[src/rtl/op_dispatcher_pkg.sv]
// Shared types for the operation dispatcher: core opcodes, queued command record
// and dispatcher FSM states.
package op_dispatcher_pkg;

    typedef enum logic [2:0] {
        OP_NOP,
        OP_ADD,
        OP_SUB,
        OP_AND,
        OP_OR,
        OP_XOR,
        OP_LOAD,
        OP_STORE
    } opcode;

    typedef struct packed {
        opcode       op;
        logic [7:0]  a;
        logic [7:0]  b;
        logic [11:0] addr;
        logic [7:0]  data;
    } cmd_t;

    typedef enum logic [1:0] {
        IDLE,
        ISSUE,
        WAIT,
        GAP
    } disp_state_t;

    // Timer never narrower than 8 bits so small TIMEOUT values still saturate cleanly.
    function automatic int timer_width(input int timeout);
        int w;
        w = $clog2(timeout + 1);
        return (w < 8) ? 8 : w;
    endfunction

endpackage

[src/rtl/op_dispatcher_cmd_fifo.sv]
// Command FIFO of cmd_t records; pointers carry an extra wrap bit to tell full from empty.
module op_dispatcher_cmd_fifo
    import op_dispatcher_pkg::*;
#(
    parameter int DEPTH = 4
) (
    input  logic                     clk,
    input  logic                     rst,
    input  logic                     push,
    input  cmd_t                     push_data,
    input  logic                     pop,
    output cmd_t                     head,
    output logic                     full,
    output logic                     empty,
    output logic [$clog2(DEPTH):0]   count
);

    localparam int AW = $clog2(DEPTH);

    cmd_t       mem [DEPTH];
    logic [AW:0] wr_ptr_reg;
    logic [AW:0] rd_ptr_reg;
    logic        do_push;
    logic        do_pop;

    assign full    = (wr_ptr_reg[AW] != rd_ptr_reg[AW]) &&
                     (wr_ptr_reg[AW-1:0] == rd_ptr_reg[AW-1:0]);
    assign empty   = (wr_ptr_reg == rd_ptr_reg);
    assign count   = wr_ptr_reg - rd_ptr_reg;
    assign do_push = push && !full;
    assign do_pop  = pop && !empty;
    assign head    = mem[rd_ptr_reg[AW-1:0]];

    always_ff @(posedge clk or negedge rst) begin
        if (!rst) begin
            wr_ptr_reg <= '0;
            rd_ptr_reg <= '0;
        end else begin
            if (do_push) wr_ptr_reg <= wr_ptr_reg + 1'b1;
            if (do_pop)  rd_ptr_reg <= rd_ptr_reg + 1'b1;
        end
    end

    // Storage needs no reset: entries are only read between a push and its pop.
    always_ff @(posedge clk) begin
        if (do_push) mem[wr_ptr_reg[AW-1:0]] <= push_data;
    end

endmodule

[src/rtl/op_dispatcher.sv]
// Command-queue front end for the core: issues queued operations one at a time,
// waits for end_op (or a timeout) and presents the result on a valid/ready port.
module op_dispatcher
    import op_dispatcher_pkg::*;
#(
    parameter int DEPTH   = 4,
    parameter int TIMEOUT = 255
) (
    input  logic        clk,
    input  logic        rst,
    input  logic        cmd_valid,
    output logic        cmd_ready,
    input  opcode       cmd_op,
    input  logic [7:0]  cmd_a,
    input  logic [7:0]  cmd_b,
    input  logic [11:0] cmd_addr,
    input  logic [7:0]  cmd_data,
    output logic        start_op,
    output opcode       op_sel,
    output logic [7:0]  A,
    output logic [7:0]  B,
    output logic [11:0] address_in,
    output logic [7:0]  data_in,
    input  logic        end_op,
    input  logic [15:0] result,
    output logic        res_valid,
    input  logic        res_ready,
    output logic [15:0] res_data,
    output opcode       res_op,
    output logic        res_err,
    output logic        busy
);

    localparam int              TW         = timer_width(TIMEOUT);
    localparam logic [TW-1:0]   TIMER_LAST = TW'(TIMEOUT - 1);
    localparam logic [TW-1:0]   TIMER_MAX  = {TW{1'b1}};

    disp_state_t            state_reg, state_next;
    cmd_t                   cur_reg, cur_next;
    logic                   start_reg, start_next;
    logic [TW-1:0]          timer_reg, timer_next;
    logic                   res_valid_reg, res_valid_next;
    logic [15:0]            res_data_reg, res_data_next;
    opcode                  res_op_reg, res_op_next;
    logic                   res_err_reg, res_err_next;

    cmd_t                   cmd_in;
    cmd_t                   fifo_head;
    logic                   fifo_full;
    logic                   fifo_empty;
    logic                   fifo_pop;
    logic [$clog2(DEPTH):0] fifo_count;

    assign cmd_in = '{op: cmd_op, a: cmd_a, b: cmd_b, addr: cmd_addr, data: cmd_data};

    // A pending result blocks the next issue, so acceptance and capture never overlap.
    assign fifo_pop = (state_reg == IDLE) && !fifo_empty && !res_valid_reg;

    op_dispatcher_cmd_fifo #(.DEPTH(DEPTH)) u_fifo (
        .clk       (clk),
        .rst       (rst),
        .push      (cmd_valid),
        .push_data (cmd_in),
        .pop       (fifo_pop),
        .head      (fifo_head),
        .full      (fifo_full),
        .empty     (fifo_empty),
        .count     (fifo_count)
    );

    always_comb begin
        state_next     = state_reg;
        cur_next       = cur_reg;
        start_next     = start_reg;
        timer_next     = timer_reg;
        res_valid_next = res_valid_reg && !res_ready;
        res_data_next  = res_data_reg;
        res_op_next    = res_op_reg;
        res_err_next   = res_err_reg;
        case (state_reg)
            IDLE: begin
                if (fifo_pop) begin
                    cur_next   = fifo_head;
                    state_next = ISSUE;
                end
            end
            ISSUE: begin
                start_next = 1'b1;
                timer_next = '0;
                state_next = WAIT;
            end
            WAIT: begin
                if (end_op) begin
                    res_data_next  = result;
                    res_op_next    = cur_reg.op;
                    res_err_next   = 1'b0;
                    res_valid_next = 1'b1;
                    start_next     = 1'b0;
                    state_next     = GAP;
                end else if (timer_reg >= TIMER_LAST) begin
                    res_data_next  = '0;
                    res_op_next    = cur_reg.op;
                    res_err_next   = 1'b1;
                    res_valid_next = 1'b1;
                    start_next     = 1'b0;
                    state_next     = GAP;
                end else if (timer_reg != TIMER_MAX) begin
                    timer_next = timer_reg + 1'b1;
                end
            end
            GAP: begin
                // Wait for the core to drop end_op before anything new is issued.
                start_next = 1'b0;
                if (!end_op) state_next = IDLE;
            end
            default: state_next = IDLE;
        endcase
    end

    always_ff @(posedge clk or negedge rst) begin
        if (!rst) begin
            state_reg     <= IDLE;
            cur_reg       <= '0;
            start_reg     <= 1'b0;
            timer_reg     <= '0;
            res_valid_reg <= 1'b0;
            res_data_reg  <= '0;
            res_op_reg    <= opcode'(0);
            res_err_reg   <= 1'b0;
        end else begin
            state_reg     <= state_next;
            cur_reg       <= cur_next;
            start_reg     <= start_next;
            timer_reg     <= timer_next;
            res_valid_reg <= res_valid_next;
            res_data_reg  <= res_data_next;
            res_op_reg    <= res_op_next;
            res_err_reg   <= res_err_next;
        end
    end

    assign cmd_ready  = !fifo_full;
    assign start_op   = start_reg;
    assign op_sel     = cur_reg.op;
    assign A          = cur_reg.a;
    assign B          = cur_reg.b;
    assign address_in = cur_reg.addr;
    assign data_in    = cur_reg.data;
    assign res_valid  = res_valid_reg;
    assign res_data   = res_data_reg;
    assign res_op     = res_op_reg;
    assign res_err    = res_err_reg;
    assign busy       = (state_reg != IDLE) || (fifo_count != '0);

endmodule

[config.mk]
export PLATFORM = ihp-sg13g2
export DESIGN_NAME = op_dispatcher
export DESIGN_NICKNAME = d
export VERILOG_FILES = /design/src/rtl/op_dispatcher_pkg.sv /design/src/rtl/op_dispatcher_cmd_fifo.sv /design/src/rtl/op_dispatcher.sv
export SDC_FILE = /design/constraint.sdc
export NUM_CORES = 1
export LEC_CHECK = 0
export ABC_AREA = 1
export BUFFER_PORTS_ARGS = -buffer_cell sg13g2_buf_1
export CORE_UTILIZATION = 50
export DETAILED_ROUTE_END_ITERATION = 10
export GPL_TIMING_DRIVEN = 0
export PLACE_DENSITY = 0.82
export SKIP_LAST_GASP = 1
export SYNTH_ARGS = -nofsm -noshare
export SYNTH_HDL_FRONTEND = slang
export SYNTH_SLANG_ARGS = --single-unit
[constraint.sdc]
create_clock -name clk -period 1.02 [get_ports clk]
set_input_delay 0.204 -clock clk [delete_from_list [all_inputs] [get_ports clk]]
set_output_delay 0.204 -clock clk [all_outputs]
set_load 0.005 [all_outputs]
==> impl_metrics.toml <==
[critical_path]
worst-endpoint-required_ns = 1.18
worstSetupPathDepth = 13
crit_arrival_ns = 1.68
cp-startpoint = "u_fifo.wr_ptr_reg[1]"
cells_traversed_along_the_worst_timing_path = "buf_8, xnor2_1, buf_2, nand2_2, or2_1, buf_1, nand2_2, buf_8, buf_16, buf_16, buf_16, nand2_1, o21ai_1"
path_max_fanout = 8
worst-setup-path-type = "reg2reg"
timing.critical_path.mode_cell = "sg13g2_buf_16"
number_of_cells_on_the_worst_reg_to_reg_path = 13
cp_slowest_stage_delay_ns = 0.22
slowest_stage = "sg13g2_dfrbpq_2"
worst_r2r_endpoint = "u_fifo.rd_ptr_reg[2]"
origin_of_the_critical_flop_to_flop_path = "u_fifo.wr_ptr_reg[1]"
crit_path_start_kind = "register"
crit_buf_inv = 7
end_kind = "register"
critPathTopFamily = "buffers and inverters"
setup.worst_path.end = "u_fifo.rd_ptr_reg[2]"
reg2reg_slack_ns = -0.51

[clock_tree]
cts_sinks = 233
cts_root_buf = "sg13g2_buf_8"
cts_buffers = 39
cts_max_path_buffers = 3
clkTransAtPathRegs_ns = 0.03
clock_tree.htree_level_count = 3
worstSkewPairLatency_ns = 0.30
tritoncts = "built"

[sta]
fin_hold_ws_ns = 0.05114
final_max_slew_viol_count = 0
setup_viol = 225
timing.final.crit_period_ns = 1.530
final_hold_viol_count = 0
clock_skew_ns = 0.01230
max_fanout_violation_count = 0
period_share_pct = 150.0
post-route-worst-setup-slack_ns = -0.5097
setup_repair_after_global_routing_missed_its_margin = "true"
slew_headroom_pct = 88.47
tightestPinTransition_ns = 0.2890
max_clock_freq_ghz = 0.6537

[route]
viasPerCell = 6.634
wirelength_um = 61060
vias = 11270
routedWlPerCell_um = 35.96
detail_route.drc_violations = 0
detail_route.first_pass.iterations = 5
route.antenna.remaining_nets = 0
initialDrtViolationCount = 1179

[logic_synthesis]
syn-mean-instance-area_sq_um = 16.72
yosys.cell_types.count = 29
synth_cells = 1175
synth.cell_area_sq_mm = 0.01965
yosys_warnings = 1
synth-seq-area-share_pct = 58.08
synth-seq-cells = 233

[floorplan]
floorplan.rows = 52
die-height_um = 233.3
initial_core_util_pct = 50.56
fp.coreArea_sq_mm = 0.03887
top_level_ports = 123
die_width_um = 233.3
tapcell.inserted = 0
floorplan.die_area_sq_mm = 0.05441

[outcome]
status = "complete, but fails checks"
failed_checks = "negative setup slack"

[power_and_ir_drop]
cellLeakagePower_nw = 943.4
cellPowerDensity_mw_per_mm2 = 1611
ir_drop_v = 0.02551

[worst_hold_path]
min_delay_path_depth = 2
hp-class = "in2reg"

[global_routing]
antenna_found_initial = 0
grt_first_pass_wirelength_um = 83260
gr-total-overflow = 0
grt_start_max_net_pins = 9
first_global_vias = 10410
grtUsageTotal_pct = 13.46

[place]
gp_congestion = 0.4957
dp_hpwl_um = 33160
io_buffers = 122

[finish]
utilization_pct = 75.87
flip_flop_count_of_the_largest_register_all_copies_and_words_added = 156
flow.area_growth_from_synthesis_pct = 50.07
layout.cells.most_common = "sg13g2_dfrbpq_1"
insertedDiodeCount = 0
fin_nets = 1756
mostFrequentLayoutCells = "sg13g2_dfrbpq_1, sg13g2_buf_1, sg13g2_nand2_1, sg13g2_tiehi, sg13g2_nand2_2"
drive_gt1_share_pct = 25.32
layout.filler_cells = 1317

[flow_run]
cap_viol_max_count = 0
==> report_power, final <==
| group | switching, W | internal [W] |
|---|---|---|
| registers | 0.00186 | 0.0182 |
| clock network | 0.00295 | 0.00534 |
| logic | 0.00901 | 0.0101 |
| total | 0.0138 | 0.0337 |
==> cell families (layout without fill, tap and decap cells) <==
logic type	after synthesis	in the layout	share of synthesized area, %
AND/OR/NAND/NOR	567	567	22.69
flip-flops	233	233	58.08
AO/OA/AOI/OAI	183	183	9.833
buffers and inverters	183	551	8.762
XOR/XNOR	8	8	0.5909
other	1	156	0.03693
==> synth_stat cells (all sizes together) <==
master  count  area (sq um)
tiehi       1         7.258
dfrbpq    233         11410
a21oi       2         18.14
o21ai     125          1134
nand2b      1         9.072
nand4       3         32.66
xor2        3         43.55
inv       100         546.1
nand3      91         825.6
nor2       94         693.1
and2       18         163.3
a21o       16         203.2
nand3b      1         12.70
nor2b       2         18.14
nor3       46         431.8
or2         1         9.072
a22oi       1         10.85
buf        83          1176
nand2     310          2264
xnor2       5         72.58
a221oi     39         566.1
==> worst min-delay path by stage <==
| stage | start | to | slack [ns] |
|---|---|---|---|
| 4_1_cts | res_ready | res_valid | 0.03 |
| 6_report | res_ready | res_valid | 0.05 |
| 2_1_floorplan | u_fifo.wr_ptr_reg[2] | u_fifo.wr_ptr_reg[2] | 0.26 |
| 5_1_grt | res_ready | res_valid | 0.04 |
| 3_3_place_gp | u_fifo.wr_ptr_reg[2] | u_fifo.wr_ptr_reg[2] | 0.28 |
| 3_5_place_dp | B[6] | B[6] | 0.28 |
==> what timing repair did <==
item,CTS,global route
resized for setup,464,159
endpoints found under the hold margin,0,0
endpoints found under the setup margin,246,235
pin swaps,79,59
setup buffers,90,62
hold buffers,0,0
==> per-stage QoR <==
stage / TNS, ns / instance area [sq um] / total power (W) / cells / worst slack [ns]
5_1_grt: -92.88 / 29490 / 0.04910 / 1698 / -0.5603
2_1_floorplan: -0.1093 / 20780 / 0.02581 / 1330 / -0.01093
3_3_place_gp: -119.83 / 21660 / 0.02874 / 1452 / -1.392
4_1_cts: -45.54 / 28150 / 0.04385 / 1656 / -0.3512
6_report: -77.68 / 29490 / 0.04750 / 1698 / -0.5097
3_5_place_dp: -128.29 / 22320 / 0.02985 / 1542 / -0.8765
==> final cells by class <==
cell class                 count  area (sq um)  area share, %
buffer                        66          1735          5.882
sequential                   233         11440          38.78
multi-input combinational    758          7160          24.28
inverter                     100         575.2          1.950
tie                          156          1132          3.839
clock buffer                  42          1709          5.795
timing repair buffer         342          5739          19.46
clock inverter                 1         5.443        0.01846
==> layer usage <==
layer	up-vias	routed length (um)	GRT usage (%)
Metal2	5365	30420	36.72
Metal5	-	145	0
Metal4	25	8050	2.060
Metal3	939	22440	17.42
Metal1	4936	-	-
No activity file was read; power rests on OpenSTA's default activity.
